[config.mk]
export PLATFORM = asap7
export DESIGN_NAME = hazard_control_unit
export DESIGN_NICKNAME = d
export VERILOG_FILES = /design/src/rtl/hazard_control_unit.sv
export SDC_FILE = /design/constraint.sdc
export NUM_CORES = 1
export LEC_CHECK = 0
export BUFFER_PORTS_ARGS = -buffer_cell BUFx3_ASAP7_75t_R
export CORE_ASPECT_RATIO = 0.6
export CORE_MARGIN = 2
export CORE_UTILIZATION = 45
export CORNER = BC
export CTS_CLUSTER_DIAMETER = 25
export DETAILED_ROUTE_END_ITERATION = 10
export MAX_ROUTING_LAYER = M5
export PLACE_DENSITY = 0.76
export SLEW_MARGIN = 40
export SYNTH_ARGS = -nofsm -noshare
export SYNTH_HDL_FRONTEND = slang
export SYNTH_SLANG_ARGS = --single-unit
[constraint.sdc]
# times in ps, capacitances in fF
create_clock -name clock -period 400 [get_ports clock]
set_input_delay 120 -clock clock [delete_from_list [all_inputs] [get_ports clock]]
set_output_delay 120 -clock clock [all_outputs]
set_load 2 [all_outputs]
[src/rtl/hazard_control_unit.sv]
// Pipeline hazard/stall controller: load-use and branch-operand stalls, memory-wait freeze,
// multi-cycle trap flush sequencing and a saturating stall counter for performance monitoring.
module hazard_control_unit #(
    parameter int FlushCycles  = 2,
    parameter int CounterWidth = 16
) (
    input  logic                    clock,
    input  logic                    reset,
    input  logic [1:0]              id_forward_type,
    input  logic [4:0]              id_rs1,
    input  logic [4:0]              id_rs2,
    input  logic                    ex_reg_we,
    input  logic                    ex_mem_read,
    input  logic [4:0]              ex_rd,
    input  logic                    mem_reg_we,
    input  logic                    mem_mem_read,
    input  logic [4:0]              mem_rd,
    input  logic                    mem_access,
    input  logic                    mem_ack,
    input  logic                    branch_taken,
    input  logic                    trap,
    output logic                    pc_en,
    output logic                    if_id_en,
    output logic                    id_ex_en,
    output logic                    ex_mem_en,
    output logic                    mem_wb_en,
    output logic                    if_id_flush,
    output logic                    id_ex_flush,
    output logic                    ex_mem_flush,
    output logic                    mem_wb_flush,
    output logic [CounterWidth-1:0] stall_count
);

    typedef enum logic {RUN, FLUSH} hazardState;

    // The cycle a trap is applied is itself the first flush cycle, so FLUSH covers the rest.
    localparam logic [2:0] FlushReload = 3'(FlushCycles - 1);
    localparam bit         FlushMulti  = (FlushCycles > 1);

    hazardState             state;
    logic                   trapPending;
    logic [2:0]             flushCnt;
    logic [CounterWidth-1:0] stallCount;

    logic exHit1, exHit2, memHit1, memHit2;
    logic dataHazard, memWait, trapNow;

    function automatic logic hit(input logic [4:0] rs, input logic [4:0] rd, input logic we);
        return we && (rd != 5'd0) && (rd == rs);
    endfunction

    always_comb begin
        exHit1  = hit(id_rs1, ex_rd, ex_reg_we);
        exHit2  = hit(id_rs2, ex_rd, ex_reg_we);
        memHit1 = hit(id_rs1, mem_rd, mem_reg_we);
        memHit2 = hit(id_rs2, mem_rd, mem_reg_we);
        unique case (id_forward_type)
            2'd1:    dataHazard = (exHit1 || exHit2) && ex_mem_read;
            2'd2:    dataHazard = exHit1 || exHit2 || ((memHit1 || memHit2) && mem_mem_read);
            2'd3:    dataHazard = exHit1 && ex_mem_read;
            default: dataHazard = 1'b0;
        endcase
        memWait = mem_access && !mem_ack;
        trapNow = trap || trapPending;
    end

    // Strobe selection in priority order: flush sequence, freeze, trap, data hazard, branch.
    always_comb begin
        pc_en        = 1'b1;
        if_id_en     = 1'b1;
        id_ex_en     = 1'b1;
        ex_mem_en    = 1'b1;
        mem_wb_en    = 1'b1;
        if_id_flush  = 1'b0;
        id_ex_flush  = 1'b0;
        ex_mem_flush = 1'b0;
        mem_wb_flush = 1'b0;
        if (state == FLUSH || (!memWait && trapNow)) begin
            if_id_flush  = 1'b1;
            id_ex_flush  = 1'b1;
            ex_mem_flush = 1'b1;
            mem_wb_flush = 1'b1;
        end else if (memWait) begin
            pc_en     = 1'b0;
            if_id_en  = 1'b0;
            id_ex_en  = 1'b0;
            ex_mem_en = 1'b0;
            mem_wb_en = 1'b0;
        end else if (dataHazard) begin
            pc_en       = 1'b0;
            if_id_en    = 1'b0;
            id_ex_flush = 1'b1;
        end else if (branch_taken) begin
            if_id_flush = 1'b1;
        end
    end

    always_ff @(posedge clock) begin
        if (reset) begin
            state       <= RUN;
            trapPending <= 1'b0;
            flushCnt    <= 3'd0;
            stallCount  <= '0;
        end else begin
            if (!pc_en && stallCount != {CounterWidth{1'b1}})
                stallCount <= stallCount + {{(CounterWidth-1){1'b0}}, 1'b1};
            unique case (state)
                RUN: begin
                    if (memWait) begin
                        if (trap)
                            trapPending <= 1'b1;
                    end else if (trapNow) begin
                        trapPending <= 1'b0;
                        flushCnt    <= FlushReload;
                        state       <= FlushMulti ? FLUSH : RUN;
                    end
                end
                FLUSH: begin
                    // A fresh trap restarts the sequence from its own arrival cycle.
                    if (trap) begin
                        flushCnt <= FlushReload;
                    end else if (flushCnt <= 3'd1) begin
                        flushCnt <= 3'd0;
                        state    <= RUN;
                    end else begin
                        flushCnt <= flushCnt - 3'd1;
                    end
                end
                default: state <= RUN;
            endcase
        end
    end

    assign stall_count = stallCount;

endmodule
==> results.txt, run 1 <==
power density over the cells: 6190 nW/um^2
number of max-capacitance violations reported: 0
Critical Path Start Type: input port
reg2reg start: stall_count[0]
Syn-to-layout area delta: 29.0%
vias per std cell: 6.37
required time worst endpoint: 280 ps
total vias in the final route: 1701
first-pass GRT wire length: 778 microns
number of placed I/O pins: 57
portion of synthesized cell area occupied by the leading cell type: 28.6%
diode count: 0
Inserted Clock Buffers: 3
Die X: 12.9 microns
CP Data Arrival Time: 277 ps
hold path start: stall_count[15]
maximum frequency from static timing analysis: 2.52 GHz
flip-flop and latch count after synthesis: 21
most used flip-flop cell after synthesis: DFFHQNx1_ASAP7_75t_R
PortBufs: 56
largest voltage drop on the vdd net: 1.78 mV
placement-stage cell area: 26.9 sq um
largest fanout of any net on the critical path: 3
Ys Warns: 1
fin nets: 262
leading cell types by total area after synthesis: DFFHQNx1_ASAP7_75t_R 29%, XNOR2x2_ASAP7_75t_R 10%, XOR2x2_ASAP7_75t_R 6.7%
final clock period utilization by the worst path: 99.1%
fraction of synthesis flops using an asynchronous set or reset pin: 0%
standby leakage power: 19.4 nW
die boundary height: 9.34 microns
Skew-Pair Late Insertion Delay: 35 ps
Setup TNS Final: 0 ps
Fin. Hold Viols: 0
clock tree from TritonCTS: done
cells after synthesis: 174
Post-Syn Area per Cell: 0.123 sq um
total congestion overflow: 0
half-perimeter wire length of the detailed placement result: 430 microns
slack of the worst reg-to-reg path: 156 ps
Die Footprint: 121 sq um
category of the worst setup path capture point: output port
worst max-slew margin expressed relative to the limit: 80.2%
largest area contributor in the netlist: DFFHQNx1_ASAP7_75t_R
number of global-route vias before repair: 1604
critical path start-end classification: in -> out
number of sinks driven by the clock tree: 21
Slew Limit Fails: 0
mean routed wirelength per cell: 1.88 microns
worst min-delay path class: reg -> reg
Setup Viol. Count Final: 0
hold bufs inserted after CTS: 0
syn nets: 206
final estimated routing congestion in global placement: 0.585
clock slew at reported path FFs: 27 ps
unrepaired setup endpoints after global routing: yes
status: finished clean
count of standard-cell rows: 19
area of the core: 45.2 sq um
post-synthesis sequential area ratio: 28.6%
number of nets with antenna violations after routing: 0
post-route cell area: 27.6 sq um
wire length after detailed routing: 501 microns
fraction of final layout cells with drive strength greater than 1: 48.9%
Clk Tree Root Cell: BUFx2_ASAP7_75t_R
transition time of the tightest slew-check pin: 63.4 ps
Synth cell types: 27
maximum clock skew at final layout: 3.44 ps
Worst Setup SP: ex_rd[2]
maximum clock insertion buffer count: 2
number of detailed-routing iterations run before antenna repair: 2
overall global routing resource usage: 6.54%
clock period minus final worst setup slack: 397 ps
initial detailed-routing violation count: 50
pin count of the biggest net entering global routing: 14
number of remaining DRC errors: 0
cell area after synthesis: 21.4 sq um
CTS H-tree lvls: 1
effective utilization at floorplan: 47.4%
Yosys cell counts (5+ instances only):
library cell          instances
NOR2x1_ASAP7_75t_R            5
BUFx2_ASAP7_75t_R             7
XNOR2x2_ASAP7_75t_R          14
DFFHQNx1_ASAP7_75t_R         21
AND2x2_ASAP7_75t_R            8
OR5x1_ASAP7_75t_R             6
OR3x1_ASAP7_75t_R             7
XOR2x2_ASAP7_75t_R            9
OA211x2_ASAP7_75t_R           6
INVx1_ASAP7_75t_R            30
AOI21x1_ASAP7_75t_R           5
NAND2x1_ASAP7_75t_R           8
AO21x1_ASAP7_75t_R           12
cells in the final DEF, fill, tap and decap left out, drive strengths merged, types with 4 or more instances in the layout:
| cell | count |
|---|---|
| AOI21 | 5 |
| NOR2 | 5 |
| OR5 | 6 |
| NAND2 | 8 |
| OR3 | 7 |
| DFFHQN | 21 |
| OR2 | 4 |
| AO21 | 12 |
| XOR2 | 10 |
| XNOR2 | 15 |
| AND3 | 8 |
| INV | 30 |
| BUF | 63 |
| OA211 | 6 |
| AND2 | 8 |
| AND5 | 4 |
through the flow:
stage | hold WS, ps | instances | setup WS (ps) | utilization, % | total power, mW
2_1_floorplan | 37.6 | 174 | -2.57 | - | 0.117
3_3_place_gp | 39.2 | 262 | 3.56 | 59.6 | 0.135
3_5_place_dp | 39.3 | 262 | 2.55 | 59.6 | 0.135
4_1_cts | 40.3 | 266 | 2.34 | 60.3 | 0.170
5_1_grt | 42.2 | 267 | -1.08 | 61.1 | 0.175
6_report | 40.5 | 267 | 3.44 | 61.1 | 0.171
layout make-up:
cell class,count,area [sq um]
fillers,275,17.6
multi-input cells,115,13.3
clock buffers,4,0.292
inverters,30,1.31
flip-flops and latches,21,6.12
repair buffers,59,5.45
well taps,38,1.11
power breakdown:
group / switching [mW] / internal [mW] / total [mW]
Sequential: 0.00192 / 0.0805 / 0.0824
Clock: 0.0245 / 0.0134 / 0.0379
Combinational: 0.0199 / 0.0305 / 0.0504
sequential cells by signal (all words and copies together) (netlist names):
register and flops:
flushCnt 3, state 1, trapPending 1, stall_count 16
worst paths after layout:
check,cells after the start,end
worst max-delay path,8,if_id_en
worst min-delay path,1,stall_count[15]
worst max register to register,7,stall_count[0]
worst min register to register,1,stall_count[15]
critical path, stage by stage:
cell	delay, ps
BUFx12f_ASAP7_75t_R	10
XOR2x2_ASAP7_75t_R	19
OR5x1_ASAP7_75t_R	35
OA211x2_ASAP7_75t_R	24
AOI211x1_ASAP7_75t_R	16
NOR2x1_ASAP7_75t_R	14
OR2x2_ASAP7_75t_R	22
BUFx3_ASAP7_75t_R	15
logic make-up (layout without fill, tap and decap cells):
group / after synthesis / count (layout) / share of synthesized area (%)
XOR/XNOR: 25 / 25 / 18.9
AND/OR/NAND/NOR: 56 / 56 / 25.5
AO/OA/AOI/OAI: 34 / 34 / 17.8
buffers and inverters: 38 / 93 / 9.20
flip-flops: 21 / 21 / 28.6
layer usage:
layer,track usage (%),wire (microns)
M7,-,0
M6,-,0
M5,2.97,55
M4,2.48,56
M3,8.04,188
M2,11.4,200
what timing repair did:
action / in CTS / in global routing
setup endpoints to repair: 0 / 2
setup buffers: 0 / 1
resized for setup: 0 / 7
Power figures use the tool's default switching activity.
==> run 2: changes to the inputs <==
- PLACE_DENSITY: 0.76 -> 0.82
==> results.txt, run 2 (synthesis results as in run 1) <==
number of remaining DRC errors: 0 (unchanged)
fin nets: 263 (+0.38%)
fraction of final layout cells with drive strength greater than 1: 49.1% (+0.22 points)
reg2reg start: stall_count[0]
transition time of the tightest slew-check pin: 60.9 ps (-2.51 ps)
maximum clock insertion buffer count: 2 (unchanged)
Setup Viol. Count Final: 0 (unchanged)
worst path setup slack after routing: 2.18 ps (-1.26 ps)
standby leakage power: 19.9 nW (+2.6%)
commonest cells after routing, fill and taps aside: 54 x BUFx3_ASAP7_75t_R, 30 x INVx1_ASAP7_75t_R, 21 x DFFHQNx1_ASAP7_75t_R
Fin. Hold Viols: 0 (unchanged)
final clock period utilization by the worst path: 99.5% (+0.31 points)
PortBufs: 56 (unchanged)
count of standard-cell rows: 19 (unchanged)
Worst Setup SP: ex_rd[2]
Die Footprint: 121 sq um (unchanged)
number of sinks driven by the clock tree: 21 (unchanged)
CP Data Arrival Time: 278 ps (about the same)
overall global routing resource usage: 6.32% (-0.22 points)
hold path start: stall_count[15]
number of global-route vias before repair: 1631 (+1.7%)
Slew Limit Fails: 0 (unchanged)
mean routed wirelength per cell: 1.84 microns (-1.8%)
hold bufs inserted after CTS: 0 (unchanged)
slack of the worst reg-to-reg path: 158 ps (+2 ps)
Final Total Pwr: 0.186 mW (+8.9%)
final estimated routing congestion in global placement: 0.593 (+1.2%)
Skew-Pair Late Insertion Delay: 36 ps (about the same)
filler cell count in the final layout: 268 (-2.5%)
largest voltage drop on the vdd net: 2.71 mV (+52%)
status: finished clean
first-pass GRT wire length: 757 microns (-2.7%)
half-perimeter wire length of the detailed placement result: 427 microns (-0.58%)
count of placed standard cells in the final layout, fillers left out: 268 (+0.37%)
leading cell type in the layout, fill and taps excluded: BUFx3_ASAP7_75t_R
clock period minus final worst setup slack: 398 ps (+1.26 ps)
number of max-capacitance violations reported: 0 (unchanged)
Syn-to-layout area delta: 30.8%
diode count: 0 (unchanged)
Critical Path Start Type: input port
critical path start-end classification: in -> out
Inserted Clock Buffers: 3 (unchanged)
clock slew at reported path FFs: 29 ps (+2 ps)
initial detailed-routing violation count: 14 (-72%)
cell count of the worst hold path: 1 (unchanged)
category of the worst setup path capture point: output port
die boundary height: 9.34 microns (unchanged)
worst max-slew margin expressed relative to the limit: 81.0% (+0.78 points)
maximum frequency from static timing analysis: 2.51 GHz (-0.32%)
Cells after DPL: 262 (unchanged)
max reg flops: 16 (unchanged)
Clk Tree Root Cell: BUFx2_ASAP7_75t_R
total congestion overflow: 0 (unchanged)
post-placement worst setup slack: 0.695 ps (-1.85 ps)
wire length after detailed routing: 494 microns (-1.4%)
number of placed I/O pins: 57 (unchanged)
area occupied by multi-input gates: 13.3 sq um (unchanged)
Die X: 12.9 microns (unchanged)
vias per std cell: 6.23 (-2.2%)
area used by sequential logic in the layout: 6.12 sq um (unchanged)
number of detailed-routing iterations run before antenna repair: 4 (+2)
largest fanout of any net on the critical path: 3 (unchanged)
power density over the cells: 6640 nW/um^2 (+7.3%)
required time worst endpoint: 280 ps (about the same)
CTS H-tree lvls: 1 (unchanged)
maximum clock skew at final layout: 4.13 ps (+0.690 ps)
total vias in the final route: 1670 (-1.8%)
worst min-delay path class: reg -> reg
effective utilization at floorplan: 47.4% (unchanged)
worst r2r path cells: 7 (unchanged)
pin count of the biggest net entering global routing: 14 (unchanged)
r2r endpoint: stall_count[0]
Endpoint, Worst Hold: stall_count[15]
area of the core: 45.2 sq um (unchanged)
unrepaired setup endpoints after global routing: yes
number of nets with antenna violations after routing: 0 (unchanged)
clock tree from TritonCTS: done
run 2: worst max path at each step:
stage / endpoint / depth (start not counted) / slack [ps]
after floorplan: pc_en / 7 / -3
after global placement: pc_en / 8 / 3
after detailed placement: pc_en / 8 / 0.7
after CTS: pc_en / 8 / 0.5
after global routing: if_id_en / 8 / -2
final: if_id_en / 8 / 2
run 2: final cells by class:
cell class / count / area share (%)
timing repair buffer: 60 / 20.3
clock buffer: 4 / 1.61
inverter: 30 / 4.69
tap: 38 / 3.96
multi-input combinational: 115 / 47.6
sequential: 21 / 21.9
run 2: through the flow:
stage | hold WS [ps] | TNS [ps] | area (sq um) | util [%]
after floorplan | 37.6 | -2.57 | 21.4 | -
after global placement | 39.0 | 0 | 26.9 | 59.6
after detailed placement | 39.1 | 0 | 26.9 | 59.6
after CTS | 40.2 | 0 | 27.4 | 60.6
after global routing | 41.9 | -2.15 | 28.0 | 62.0
final | 40.4 | 0 | 28.0 | 62.0
run 2: what timing repair did:
item / in CTS / in global routing
hold endpoints to repair: 0 / 0
resized for setup: 0 / 11
setup buffers: 0 / 2
endpoints found under the setup margin: 0 / 2
run 2: routing by layer:
layer / GRT usage (%) / vias up / routed length (microns)
M1: - / 694 / -
M5: 3.18 / 0 / 51
M2: 11.0 / 831 / 198
M4: 2.75 / 32 / 59
M7: - / - / 0
M3: 7.27 / 113 / 184
M6: - / 0 / 0
run 2: power by group:
part,switching [mW],leakage [nW],internal (mW)
Clock,0.0252,0.359,0.0271
Combinational,0.0197,16.1,0.0313
Sequential,0.00197,3.45,0.0805
Total,0.0469,19.9,0.139
run 2: worst max-delay path, cell delays in order:
cell and delay [ps]:
BUFx12f_ASAP7_75t_R 9, XOR2x2_ASAP7_75t_R 18, OR5x1_ASAP7_75t_R 35, OA211x2_ASAP7_75t_R 24, AOI211x1_ASAP7_75t_R 17, NOR2x1_ASAP7_75t_R 15
OR2x2_ASAP7_75t_R 23, BUFx3_ASAP7_75t_R 15
==> run 3: changes to the inputs <==
- SETUP_SLACK_MARGIN: unset -> 10.0
==> results.txt, run 3 (synthesis results as in run 1) <==
status: finished clean
r2r endpoint: stall_count[0]
overall global routing resource usage: 6.50% (+0.18 points)
worst r2r path cells: 7 (unchanged)
standby leakage power: 20.0 nW (+0.65%)
Fin. Hold Viols: 0 (unchanged)
Syn-to-layout area delta: 31.6%
Critical Path Start Type: input port
die boundary height: 9.34 microns (unchanged)
category of the worst setup path capture point: output port
leading cell type in the layout, fill and taps excluded: BUFx3_ASAP7_75t_R
Inserted Clock Buffers: 3 (unchanged)
CTS H-tree lvls: 1 (unchanged)
number of remaining DRC errors: 0 (unchanged)
total congestion overflow: 0 (unchanged)
Slew Limit Fails: 0 (unchanged)
clock tree from TritonCTS: done
Die X: 12.9 microns (unchanged)
number of detailed-routing iterations run before antenna repair: 4 (unchanged)
count of placed standard cells in the final layout, fillers left out: 269 (+0.37%)
number of logic stages on the critical path including buffering: 8 (unchanged)
CP Data Arrival Time: 276 ps (-2 ps)
Core Util, Final: 62.4% (+0.39 points)
largest fanout of any net on the critical path: 3 (unchanged)
number of sinks driven by the clock tree: 21 (unchanged)
post-route cell area: 28.2 sq um (+0.63%)
total vias in the final route: 1680 (+0.60%)
count of standard-cell rows: 19 (unchanged)
initial detailed-routing violation count: 11 (-3)
Cells after DPL: 262 (unchanged)
fin nets: 264 (+0.38%)
final clock period utilization by the worst path: 98.9% (-0.52 points)
pin count of the biggest net entering global routing: 14 (unchanged)
number of max-capacitance violations reported: 0 (unchanged)
Setup Viol. Count Final: 0 (unchanged)
maximum clock insertion buffer count: 2 (unchanged)
Setup TNS Final: 0 ps (unchanged)
clock period minus final worst setup slack: 396 ps (-2.08 ps)
diode count: 0 (unchanged)
number of global-route vias before repair: 1634 (+0.18%)
required time worst endpoint: 280 ps (about the same)
slack of the worst reg-to-reg path: 158 ps (about the same)
maximum frequency from static timing analysis: 2.53 GHz (+0.52%)
critical path start-end classification: in -> out
number of nets with antenna violations after routing: 0 (unchanged)
largest delay contributor family on the critical path: simple AND/OR/NAND/NOR gates
Clk Tree Root Cell: BUFx2_ASAP7_75t_R
cell chain of the critical path: BUFx12f, XOR2x2, OR5x1, OA211x2, AOI211x1, NOR2x1, OR2x2, BUFx3
Worst Setup EP: pc_en
reg2reg start: stall_count[0]
worst max-slew margin expressed relative to the limit: 81.0% (about the same)
maximum clock skew at final layout: 4.39 ps (+0.258 ps)
vias per std cell: 6.25 (+0.22%)
fraction of final layout cells with drive strength greater than 1: 49.4% (+0.22 points)
Hold Worst Slack: 40.4 ps (-0.0329 ps)
effective utilization at floorplan: 47.4% (unchanged)
unrepaired setup endpoints after global routing: yes
Worst Setup SP: id_rs1[2]
largest voltage drop on the vdd net: 2.72 mV (+0.13%)
max reg flops: 16 (unchanged)
Skew-Pair Late Insertion Delay: 36 ps (about the same)
placement-stage cell area: 26.9 sq um (unchanged)
first-pass GRT wire length: 774 microns (+2.2%)
transition time of the tightest slew-check pin: 60.8 ps (-0.0432 ps)
wire length after detailed routing: 499 microns (+1.0%)
number of placed I/O pins: 57 (unchanged)
largest stage delay on the critical path: 35 ps (about the same)
PortBufs: 56 (unchanged)
half-perimeter wire length of the detailed placement result: 427 microns (unchanged)
worst min-delay path class: reg -> reg
Crit-path slowest cell: OR5x1_ASAP7_75t_R
Crit path buffers/inverters: 2 (unchanged)
power density over the cells: 6610 nW/um^2 (-0.37%)
Die Footprint: 121 sq um (unchanged)
final estimated routing congestion in global placement: 0.593 (unchanged)
clock slew at reported path FFs: 29 ps (about the same)
mean routed wirelength per cell: 1.86 microns (+0.64%)
area of the core: 45.2 sq um (unchanged)
commonest cells after routing, fill and taps aside: 55 x BUFx3_ASAP7_75t_R, 30 x INVx1_ASAP7_75t_R, 21 x DFFHQNx1_ASAP7_75t_R
[run 3: cell types whose count changed in the layout (fill, tap and decap cells not counted), sizes merged]
cell	delta
BUF	+1
[run 3: how the worst min path moves through the flow]
stage | startpoint | slack, ps | cells past startpoint | endpoint
floorplan | stall_count[15] | 38 | 1 | stall_count[15]
CTS | stall_count[15] | 40 | 1 | stall_count[15]
finish | stall_count[15] | 40 | 1 | stall_count[15]
global placement | stall_count[15] | 39 | 1 | stall_count[15]
global route | stall_count[15] | 42 | 1 | stall_count[15]
detailed placement | stall_count[15] | 39 | 1 | stall_count[15]
[run 3: area by class of cell]
| cell class | count | area [sq um] |
|---|---|---|
| Timing Repair Buffer | 61 | 5.86 |
| Sequential cell | 21 | 6.12 |
| Fill cell | 262 | 17.0 |
| Tap cell | 38 | 1.11 |
| Inverter | 30 | 1.31 |
| Multi-Input combinational cell | 115 | 13.3 |
| Clock buffer | 4 | 0.452 |
[run 3: where the power goes]
part / internal, mW / switching [mW] / total [mW]
clock network: 0.0271 / 0.0253 / 0.0523
registers: 0.0805 / 0.00197 / 0.0825
logic: 0.0317 / 0.0198 / 0.0515
[run 3: through the flow]
step	setup slack [ps]	total power [mW]
after floorplan	-2.57	0.117
final	4.25	0.186
after CTS	4.06	0.186
after global routing	-0.536	0.191
after global placement	3.39	0.134
after detailed placement	0.695	0.135
[run 3: layer usage]
| metal | GRT usage, % | routed length (microns) |
|---|---|---|
| M7 | - | 0 |
| M6 | - | 0 |
| M5 | 3.11 | 49 |
| M4 | 2.75 | 59 |
| M3 | 7.99 | 188 |
| M2 | 11.0 | 201 |
[run 3: repair_timing]
item,4_1_cts,5_1_grt
resized for setup,11,1
pin swaps,6,2
hold endpoints to repair,0,0
setup buffers,2,1
setup endpoints to repair,4,4
hold buffers,0,0
